--- config.mk ---
export PLATFORM = asap7
export DESIGN_NAME = dtack_wait_state_generator
export DESIGN_NICKNAME = d
export VERILOG_FILES = /design/src/rtl/dtack_wait_state_generator.sv
export SDC_FILE = /design/constraint.sdc
export NUM_CORES = 1
export LEC_CHECK = 0
export ABC_AREA = 1
export BUFFER_PORTS_ARGS = -buffer_cell BUFx2_ASAP7_75t_R
export CELL_PAD_IN_SITES_DETAIL_PLACEMENT = 2
export CELL_PAD_IN_SITES_GLOBAL_PLACEMENT = 2
export CORE_ASPECT_RATIO = 2
export CORE_MARGIN = 1
export CORE_UTILIZATION = 34
export CORNER = WC
export CTS_BUF_LIST = BUFx16f_ASAP7_75t_R
export DETAILED_ROUTE_END_ITERATION = 12
export GPL_ROUTABILITY_DRIVEN = 0
export PLACE_DENSITY = 0.9
export REMOVE_ABC_BUFFERS = 1
export SLEW_MARGIN = 10
export SYNTH_ARGS = -nofsm -noshare
export SYNTH_HDL_FRONTEND = slang
export SYNTH_SLANG_ARGS = --single-unit
export TNS_END_PERCENT = 100
--- constraint.sdc ---
# times in ps, capacitances in fF
create_clock -name Clock -period 400 [get_ports Clock]
set_clock_uncertainty 10 [all_clocks]
set_input_delay 40 -clock Clock [delete_from_list [all_inputs] [get_ports Clock]]
set_output_delay 40 -clock Clock [all_outputs]
set_load 2 [all_outputs]
--- src/rtl/dtack_wait_state_generator.sv ---
// dtack_wait_state_generator: 68k DTACK/BERR generator for NUM_CH selects.
// Internal channels count wait states; external ones pass a controller ack.
//
// Ports:
//   Clock           system clock, all state on rising edge
//   Reset_L         asynchronous active-low reset
//   AS_L            68k address strobe, synchronous to Clock
//   Select_H        decoder selects, active high, lowest index wins
//   ExtDtack_L      per-channel controller ack (external channels only)
//   WaitStates      packed per-channel wait counts, WAIT_W bits each
//   TimeoutClr_H    clears the sticky timeout status
//   DtackOut_L      registered DTACK to the CPU
//   BErrOut_L       registered BERR to the CPU
//   TimeoutStatus_H sticky timeout flag
//   TimeoutChan     channel of the most recent timeout
module dtack_wait_state_generator #(
   parameter int                NUM_CH         = 4,
   parameter int                WAIT_W         = 4,
   parameter logic [NUM_CH-1:0] EXT_MASK       = NUM_CH'(4'b0011),
   parameter int                TIMEOUT_CYCLES = 256,
   parameter int                CH_W           = (NUM_CH > 1) ?
                                                 $clog2(NUM_CH) : 1
) (
   input  logic                     Clock,
   input  logic                     Reset_L,
   input  logic                     AS_L,
   input  logic [NUM_CH-1:0]        Select_H,
   input  logic [NUM_CH-1:0]        ExtDtack_L,
   input  logic [NUM_CH*WAIT_W-1:0] WaitStates,
   input  logic                     TimeoutClr_H,
   output logic                     DtackOut_L,
   output logic                     BErrOut_L,
   output logic                     TimeoutStatus_H,
   output logic [CH_W-1:0]          TimeoutChan
);

   // tcnt must hold 0..TIMEOUT_CYCLES; keep at least one bit when disabled
   localparam int TCNT_W = (TIMEOUT_CYCLES > 0) ?
                           $clog2(TIMEOUT_CYCLES + 1) : 1;
   localparam int TLAST_I = (TIMEOUT_CYCLES > 0) ?
                            TIMEOUT_CYCLES - 1 : 0;
   localparam logic [TCNT_W-1:0] TLAST = TCNT_W'(TLAST_I);
   localparam bit TO_EN = (TIMEOUT_CYCLES > 0);

   typedef enum logic [2:0] {
      IDLE = 3'd0,
      WAIT = 3'd1,
      EXT  = 3'd2,
      ACK  = 3'd3,
      BERR = 3'd4
   } state_t;

   state_t            state;
   state_t            stateNext;
   logic [CH_W-1:0]   sel;
   logic [CH_W-1:0]   selNext;
   logic [WAIT_W-1:0] wcnt;
   logic [WAIT_W-1:0] wcntNext;
   logic [TCNT_W-1:0] tcnt;
   logic [TCNT_W-1:0] tcntNext;
   logic              statusNext;
   logic [CH_W-1:0]   chanNext;
   logic              dtackNext;
   logic              berrNext;
   logic              timeoutSet;

   logic              hit;
   logic [CH_W-1:0]   pick;
   logic [WAIT_W-1:0] pickWait;
   logic              pickExt;
   logic              selAck;
   logic              tLast;

   // Priority encoder: scanning downward leaves the lowest set index
   always_comb begin
      hit  = 1'b0;
      pick = '0;
      for (int i = NUM_CH - 1; i >= 0; i--) begin
         if (Select_H[i]) begin
            hit  = 1'b1;
            pick = CH_W'(i);
         end
      end
   end

   assign pickWait = WaitStates[int'(pick)*WAIT_W +: WAIT_W];
   assign pickExt  = EXT_MASK[pick];
   assign selAck   = ~ExtDtack_L[sel];
   assign tLast    = TO_EN && (tcnt == TLAST);

   always_ff @(posedge Clock or negedge Reset_L) begin
      if (!Reset_L) begin
         state           <= IDLE;
         sel             <= '0;
         wcnt            <= '0;
         tcnt            <= '0;
         DtackOut_L      <= 1'b1;
         BErrOut_L       <= 1'b1;
         TimeoutStatus_H <= 1'b0;
         TimeoutChan     <= '0;
      end else begin
         state           <= stateNext;
         sel             <= selNext;
         wcnt            <= wcntNext;
         tcnt            <= tcntNext;
         DtackOut_L      <= dtackNext;
         BErrOut_L       <= berrNext;
         TimeoutStatus_H <= statusNext;
         TimeoutChan     <= chanNext;
      end
   end

   always_comb begin
      stateNext  = state;
      selNext    = sel;
      wcntNext   = wcnt;
      tcntNext   = tcnt;
      timeoutSet = 1'b0;

      unique case (state)
         IDLE: begin
            if (!AS_L) begin
               tcntNext = '0;
               selNext  = pick;
               if (!hit) begin
                  stateNext = ACK;
               end else if (pickExt) begin
                  stateNext = EXT;
               end else if (pickWait == '0) begin
                  stateNext = ACK;
               end else begin
                  wcntNext  = pickWait;
                  stateNext = WAIT;
               end
            end
         end

         WAIT: begin
            if (AS_L) begin
               stateNext = IDLE;
            end else if (wcnt == WAIT_W'(1)) begin
               stateNext = ACK;
            end else begin
               wcntNext = wcnt - WAIT_W'(1);
               if (TO_EN) tcntNext = tcnt + TCNT_W'(1);
               if (tLast) begin
                  stateNext  = BERR;
                  timeoutSet = 1'b1;
               end
            end
         end

         EXT: begin
            if (AS_L) begin
               stateNext = IDLE;
            end else if (selAck) begin
               stateNext = ACK;
            end else begin
               if (TO_EN) tcntNext = tcnt + TCNT_W'(1);
               if (tLast) begin
                  stateNext  = BERR;
                  timeoutSet = 1'b1;
               end
            end
         end

         ACK, BERR: begin
            if (AS_L) stateNext = IDLE;
         end

         default: stateNext = IDLE;
      endcase
   end

   // A timeout on the same edge as a clear keeps the flag set
   assign statusNext = timeoutSet |
                       (TimeoutStatus_H & ~TimeoutClr_H);
   assign chanNext   = timeoutSet ? sel : TimeoutChan;
   assign dtackNext  = (stateNext != ACK);
   assign berrNext   = (stateNext != BERR);

endmodule

; Word-level counts from Yosys, hierarchy flattened
; Index checks and enable logic that the tools add are counted.
[totals]
out_inout_bits = 5
in_bits = 28
word_cells = 83
reg_bits = 23
[classes]
n_mux = 42
n_shift = 1
magnitude_cmp = 2
reduce_logical = 8
n_eq_ne = 16
n_bitwise = 4
add_sub_neg = 2
[ops]
columns = operator, n
row1 = two-way mux 9 bit, 5
row2 = one-hot mux 9 bit (3 select lines), 1
row3 = two-way mux 4 bit, 6
row4 = two-way mux 3 bit, 7
row5 = "inequality test 2 bit, second input constant", 8
row6 = variable part select 16 x 5 -> 4 bit, 1
row7 = two-way mux 2 bit, 7
row8 = one-hot mux 3 bit (4 select lines), 1
row9 = two-way mux 1 bit, 11
row10 = "adder 9 x 1 -> 9 bit, second input constant", 1
row11 = "equality test 9 x 8 -> 1 bit, second input constant", 1
row12 = one-hot mux 4 bit (2 select lines), 1
row13 = AND reduction 7 bit, 1
row14 = "equality test 3 x 2 -> 1 bit, second input constant", 2
row15 = "< comparator 2 x 3 -> 1 bit, second input constant", 2
row16 = AND reduction 6 bit, 1
row17 = binary-select mux 1 bit (select 2 bit), 2
row18 = "equality test 4 x 1 -> 1 bit, second input constant", 1
row19 = logical NOT 4 bit, 1
row20 = "subtractor 4 x 1 -> 4 bit, second input constant", 1
row21 = "equality test 3 x 1 -> 1 bit, second input constant", 1
row22 = "equality test 3 bit, second input constant", 1
row23 = logical NOT 3 bit, 1
row24 = "inequality test 3 x 2 -> 1 bit, second input constant", 1
row25 = 9 further kinds, 10

; Longest topological paths before layout
; Gate-level depths: netlist of run 1.
[logic_depth]
ltp_word = 12
depth_mapped = 11
mapped_depth_nobuf = 11

; Worst setup path before layout of run 1
; Ideal clock, no wire load.
[synth_timing]
kind = register -> register
from = reg state[0]
to = reg wcnt[0]
t_arrival_ps = 404.2
stages_incl_launch_ff = 11
required_ps = 354.0
path_buffers = 2
setup_slack_ps = -50.2
setup_time_ps = 36.0
synth_period_minus_slack_ps = 450.2
cell_sequence = DFFASRHQNx1 INVx1 AND3x1 BUFx5 NAND2x1 INVx1 OR3x1 BUFx5 AOI21x1 NAND2x1 NAND2x2
[synth_via]
elab_chain_cells = 3
word_cells_on_any_way = 11
classes_between = eq/ne (7) / mux (1) / reduce/logical (3)
[synth_lines]
columns = element, line
row1 = "start, declared", 53  ; state_t state;
row2 = "start signal, assigned", 102  ; state <= stateNext;
row3 = equality test 3 x 1 -> 1 bit or logical NOT 3 bit (tied branches), 120  ; unique case (state)
row4 = inequality test 2 bit (no source line) or nonzero test 2 bit (tied branches), -
row5 = AND reduction 7 bit (no source line), -
row6 = "end signal, assigned", 104  ; wcnt <= wcntNext;
row7 = "end, declared", 57  ; logic [WAIT_W-1:0] wcnt;
; Several ways; a longest one is shown, not always the timed one.
; A chain may end at the register's enable or synchronous reset.

; Worst setup path in the final report of run 1
[layout_timing]
from = reg sel[0]
to = reg state[1]
[layout_via]
elab_chain_cells = 5
[layout_lines]
columns = element, line
row1 = "start, declared", 55  ; logic [CH_W-1:0] sel;
row2 = "start signal, assigned", 103  ; sel <= selNext;
row3 = binary-select mux 1 bit (select 2 bit), 88  ; assign selAck = ~ExtDtack_L[sel];
row4 = two-way mux 1 bit (implied by the code), 88
row5 = two-way mux 3 bit, 156  ; end else if (selAck) begin
row6 = two-way mux 3 bit, 154  ; if (AS_L) begin
row7 = one-hot mux 3 bit (4 select lines), 120
row8 = named net stateNext[1], 54  ; state_t stateNext;
; The timed path passes the listed nets, and every way through them passes these cells. The select of a mux whose other input is x is not followed.

==> results.tsv, run 1 <==
metric	value	unit
dr.max_layer_used	M5	
worst_r2r_path_depth	9	
worstSetupStartpointType	register	
cts_tree	built	
cap_violations	0	
routed-wl-m3	601	µm
antennaDiodeCount	0	
dp_hpwl	659	µm
drc_errors	0	
wl_m2	260	µm
avgViaCountPerCell	5.52	
setup_ws	-32.0	ps
yosysMostFrequentCell	INVx1	
hold_violations	0	
antenna_left	0	
initial_core_util	34.8	%
period_needed	432	ps
r2r_setup_slack	-32	ps
synth_top_cell_area_share	28.3	%
syn_area	30.8	µm²
cp_num_buf_inv	2	
synthTopCellsByCount	INVx1, OAI21x1, NAND2x1	
r2r-start	sel[0]$_DFFE_PN0P_	
post_drt_wl_per_cell	1.97	µm
synth_area_per_cell	0.124	µm²
setup_viol	19	
clockBufferDepth	2	
power_density	8740	nW/µm²
relSlewSlack	47.0	%
setup_tns	-349	ps
leakagePower	466	nW
async_flop_share	100	%
final_nets	400	
die_height	15.5	µm
portBuffers	32	
wl_m4	26	µm
crit_path_end_kind	register	
synthCells	248	
dr.pass1.iters	4	
synth.area.top_cells	DFFASRHQNx1, OAI21x1, AOI21x1	
grt_max_degree	24	
path_cells	BUFx3 -> NAND2x1 -> AO21x1 -> NAND2x1 -> BUFx2 -> NAND2x1 -> AO22x1 -> AO21x1 -> OR2x2	
rows	49	
worstSetupPathType	reg2reg	
clk_latency	52	ps
die_area	135	µm²
slew_violations	0	
critPathSlowestCell	DFFASRHQNx1	
die_x	8.73	µm
grt_overflow_total	0	
synth_ff_type	DFFASRHQNx1	
hold_path_class	in2async	
status	finished, violations left	
initialDrtViolationCount	15	
cts.sink_count	23	
grt_pass1_wl	1.38	mm
track_usage	8.20	%
core_area	88.6	µm²
peakVddDrop	2.25	mV
drive_gt1_share	39.4	%
hold_slack	6.76	ps
area_growth	41.4	%
yosys_warnings	1	
worst_pin_slew	170	ps
io_pins	33	
clk_pin_slew	16	ps
cp_data_required_time	413	ps
htree_num_levels	1	
synth_area_leader_cell	DFFASRHQNx1	
critical_path.max_fanout	4	
vias	2588	
first_global_vias	2784	
rsz0062_at_grt	true	
cts_buffers	3	
clockRootBuffer	BUFx16f	
wl	922	µm
fmax	2.32	GHz
r2r-end	state[1]$_DFF_PN0_	
seq_area_frac_synth	28.3	%
arrival	445	ps
pre_cts_slack	-52.4	ps
path_delay_family	compound AO/OA/AOI/OAI gates	
ys_ff_latch	23	
crit_top_cell	NAND2x1	
violations	negative setup slack	
min_period_over_period	108	%
max_stage_delay	102	ps
ys_types	30	
## per-layer routing
metal / up-vias / global-route usage (%)
M7: - / 0
M6: 0 / 0
M3: 63 / 22.2
M4: 26 / 1.01
M1: 1028 / -
M2: 1471 / 12.3
M5: 0 / 3.07
## worst register-to-register path, stage delays in order (launching register included)
cell,delay [ps]
DFFASRHQNx1,102
BUFx3,45
NAND2x1,21
AO21x1,34
NAND2x1,26
BUFx2,37
NAND2x1,20
AO22x1,37
AO21x1,36
OR2x2,36
## registers in the layout, summed over array words and instances, names as in the netlist
| signal | count |
|---|---|
| BErrOut_L | 1 |
| DtackOut_L | 1 |
| TimeoutChan | 2 |
| TimeoutStatus_H | 1 |
| sel | 2 |
| state | 3 |
| tcnt | 9 |
| wcnt | 4 |
## how the worst max path moves through the flow
stage,from,to,cells after the start
6_report,sel[0]$_DFFE_PN0P_,state[1]$_DFF_PN0_,9
5_1_grt,state[1]$_DFF_PN0_,wcnt[0]$_DFFE_PN0P_,8
4_1_cts,sel[0]$_DFFE_PN0P_,tcnt[6]$_DFFE_PN0P_,9
3_5_place_dp,sel[0]$_DFFE_PN0P_,tcnt[1]$_DFFE_PN0P_,8
3_3_place_gp,sel[0]$_DFFE_PN0P_,tcnt[1]$_DFFE_PN0P_,8
2_1_floorplan,state[0]$_DFF_PN0_,tcnt[8]$_DFFE_PN0P_,6
## stage by stage
stage | instance area [µm²] | util, % | cells | power (W)
2_1_floorplan | 30.1 | - | 261 | 0.000206
3_3_place_gp | 39.9 | 45.0 | 445 | 0.000267
4_1_cts | 43.0 | 48.5 | 466 | 0.000368
6_report | 43.6 | 49.2 | 469 | 0.000381
3_5_place_dp | 39.9 | 45.0 | 445 | 0.000273
5_1_grt | 43.6 | 49.2 | 469 | 0.000393
## power by group
group	total [W]	switching [W]	internal [W]
clock	0.0000617	0.0000206	0.0000411
sequential	0.0000713	0.00000919	0.0000621
combinational	0.000248	0.000128	0.000119
## cell type report
type                    count  area (µm²)
fillers                   620        45.0
multi-input cells         165        18.7
repair buffers            106        8.88
flip-flops and latches     23        8.72
well taps                  98        2.86
inverters                  50        2.39
tie cells                  23        1.01
clock buffers               3       0.962
clock inverters             1      0.0583
## kinds of logic after synthesis
| kind of cell | count (synthesis) | share of synthesized area [%] |
|---|---|---|
| and+or+nand+nor | 85 | 29.3 |
| AOI/OAI and AO/OA | 79 | 28.9 |
| buffers and inverters | 59 | 12.9 |
| DFF | 23 | 28.3 |
| xor gates and xnor gates | 1 | 0.521 |
| other | 1 | 0.142 |
## layout by cell type (no fill, tap or decap), types with 2 or more instances in the layout
master	count
BUFx2	83
INVx1	41
OAI21x1	30
DFFASRHQNx1	23
TIEHIx1	23
NAND2x1	22
AOI21x1	21
NOR2x1	14
AO21x1	14
BUFx6f	14
NAND3x1	9
BUFx3	9
INVx2	8
NAND2x2	8
NOR3x1	8
OA21x2	7
AND3x1	6
AND2x2	5
OR3x1	4
AOI22x1	4
BUFx16f	3
AND4x1	2
AND3x4	2
## repair_timing
action                                  CTS  global route
pin swaps                                13            13
endpoints found under the setup margin   21            20
hold endpoints to repair                  1             0
hold buffers                              1             0
setup buffers                            16             3
resized for setup                        18             8
No activity file was read; power rests on OpenSTA's default activity.
==> run 2, diff against run 1 <==
--- a/config.mk
+++ b/config.mk
@@ -13,7 +13,6 @@
 export CORE_MARGIN = 1
 export CORE_UTILIZATION = 34
 export CORNER = WC
-export CTS_BUF_LIST = BUFx16f_ASAP7_75t_R
 export DETAILED_ROUTE_END_ITERATION = 12
 export GPL_ROUTABILITY_DRIVEN = 0
 export PLACE_DENSITY = 0.9
==> run 2 against run 1 <==
Effect of this change: via count shrank 4.1%; non-clock buffer count shrank 3; worst setup slack gained 8.1 ps; final area shrank 3.6%; wire length shrank 13%; combinational power shrank 8.9%; sequential share of layout area grew 0.76 points; critical endpoint is now tcnt[6]$_DFFE_PN0P_; clock power shrank 42%; largest power group unchanged; the flow still finishes with violations (negative setup slack); cell count shrank 0.64%; first-iteration DRC count grew 47%; highest routed layer unchanged; total power shrank 13%.
==> results.tsv, run 2 (same netlist as run 1, synthesis figures left out) <==
metric	value	unit	change
switching_power	0.000144	W	-8.9%
pre_cts_slack	-52.4	ps	unchanged
clockBufferDepth	2		unchanged
setup_ws	-23.9	ps	+8.06 ps
io_pins	33		unchanged
power	0.000333	W	-13%
antennaDiodeCount	0		unchanged
relSlewSlack	55.8	%	+8.8 points
power_density	7930	nW/µm²	-9.3%
clkPwrFrac	10.7	%	-5.5 points
critical_path.max_fanout	5		+1
fillers	635		+2.4%
htree_num_levels	1		unchanged
cp_data_required_time	441	ps	+28 ps
setup_viol	18		-1
wl	806	µm	-13%
initialDrtViolationCount	22		+7
leakagePower	425	nW	-8.7%
area_growth	36.3	%	
rows	49		unchanged
track_usage	7.62	%	-0.59 points
post_drt_wl_per_cell	1.73	µm	-12%
portBuffers	32		unchanged
vias	2483		-4.1%
hold_slack	2.67	ps	-4.09 ps
clockRootBuffer	BUFx4		
die_area	135	µm²	unchanged
clk_pin_slew	39	ps	+23 ps
min_period_over_period	106	%	-2.0 points
comb_power_share	67.9	%	+2.9 points
pwr-share-seq	21.3	%	+2.6 points
slew_violations	0		unchanged
violations	negative setup slack		
status	finished, violations left		
antenna_left	0		unchanged
crit_path_end_kind	register		
worst_pin_slew	141	ps	-28.2 ps
clk_latency	78	ps	+26 ps
final_cell_mix	BUFx2, INVx1, OAI21x1		
layout.cells.most_common	BUFx2		
avgViaCountPerCell	5.33		-3.4%
rsz0062_at_grt	true		
peakVddDrop	1.60	mV	-29%
period_needed	424	ps	-8.06 ps
drive_gt1_share	37.2	%	-2.1 points
die_x	8.73	µm	unchanged
worstSetupStartpointType	register		
arrival	465	ps	+20 ps
cts_buffers	3		unchanged
cts.sink_count	23		unchanged
initial_core_util	34.8	%	unchanged
reg_top3	tcnt: 9 flops, wcnt: 4 flops, state: 3 flops		
swShare	43.2	%	+1.7 points
cts_tree	built		
first_global_vias	2716		-2.4%
die_height	15.5	µm	unchanged
grt_pass1_wl	1.30	mm	-6.2%
drc_errors	0		unchanged
internal_power	0.000188	W	-15%
largest_reg_flops	9		unchanged
hold_violations	0		unchanged
dr.pass1.iters	3		-1
cap_violations	0		unchanged
regMostFlops	tcnt		
fmax	2.36	GHz	+1.9%
hold_path_class	in2reg		
dp_hpwl	659	µm	unchanged
worstSetupPathType	reg2reg		
final_nets	397		-0.75%
core_area	88.6	µm²	unchanged
grt_max_degree	21		-13%
final_util	47.4	%	-1.8 points
grt_overflow_total	0		unchanged
==> run 2: changes by cell type in the layout (fill, tap and decap cells not counted), sizes merged <==
| cell | previous run | this run |
|---|---|---|
| BUF | 109 | 107 |
| INV | 51 | 50 |
==> run 2: cell type report <==
class | instances | area (µm²) | share of cell area (%)
clock buffers | 4 | 0.510 | 1.22
inverters | 50 | 2.33 | 5.56
multi-input cells | 165 | 18.2 | 43.4
flip-flops and latches | 23 | 8.72 | 20.8
well taps | 98 | 2.86 | 6.81
tie cells | 23 | 1.01 | 2.40
repair buffers | 103 | 8.33 | 19.8
==> run 2: critical path, cell delays in order, from the launching register on <==
cell and delay (ps):
DFFASRHQNx1 115, AND2x2 44, BUFx3 27, AND3x1 40, INVx1 16, OA21x2 41, BUFx6f 28, OR4x1 54
NAND2x1 19
==> run 2: repair_timing <==
action	CTS	global route
endpoints found under the setup margin	21	21
gates resized for setup	12	0
hold buffers	6	0
endpoints found under the hold margin	24	0
setup buffers	6	5
pin swaps	11	2
==> run 2: worst paths after layout <==
kind                            slack (ps)                   endpoint  cells after the start                      start
min in group asynchronous               10        BErrOut_L$_DFF_PN1_                      4                    Reset_L
worst min register to register          75  TimeoutStatus_H$_DFF_PN0_                      1  TimeoutStatus_H$_DFF_PN0_
worst min-delay path                     3  TimeoutStatus_H$_DFF_PN0_                      4               TimeoutClr_H
max in group asynchronous              256         sel[1]$_DFFE_PN0P_                      5                    Reset_L
worst max register to register         -24        tcnt[6]$_DFFE_PN0P_                      8         state[2]$_DFF_PN0_
worst max-delay path                   -24        tcnt[6]$_DFFE_PN0P_                      8         state[2]$_DFF_PN0_
==> run 2: metal layers <==
layer | vias to the layer above | global-route usage, % | wire [µm]
M7 | - | 0 | 0
M6 | 0 | 0 | 0
M5 | 0 | 2.73 | 27
M4 | 20 | 0.701 | 17
M3 | 55 | 20.4 | 517
M2 | 1386 | 12.0 | 244
M1 | 1022 | - | -
==> run 2: power by group through the flow <==
stage / registers [W] / logic, W / clock network [W]
after floorplan: 0.0000751 / 0.000130 / 0
after detailed placement: 0.0000733 / 0.000200 / 0
final: 0.0000710 / 0.000226 / 0.0000357
after CTS: 0.0000711 / 0.000218 / 0.0000358
after global routing: 0.0000718 / 0.000237 / 0.0000376
after global placement: 0.0000725 / 0.000195 / 0
==> run 2: stage by stage <==
stage / TNS (ps) / cells / instance area [µm²]
4_1_cts: -247 / 461 / 41.6
6_report: -280 / 466 / 42.0
3_5_place_dp: -629 / 445 / 39.9
5_1_grt: -572 / 466 / 42.0
2_1_floorplan: -652 / 261 / 30.1
3_3_place_gp: -360 / 445 / 39.9
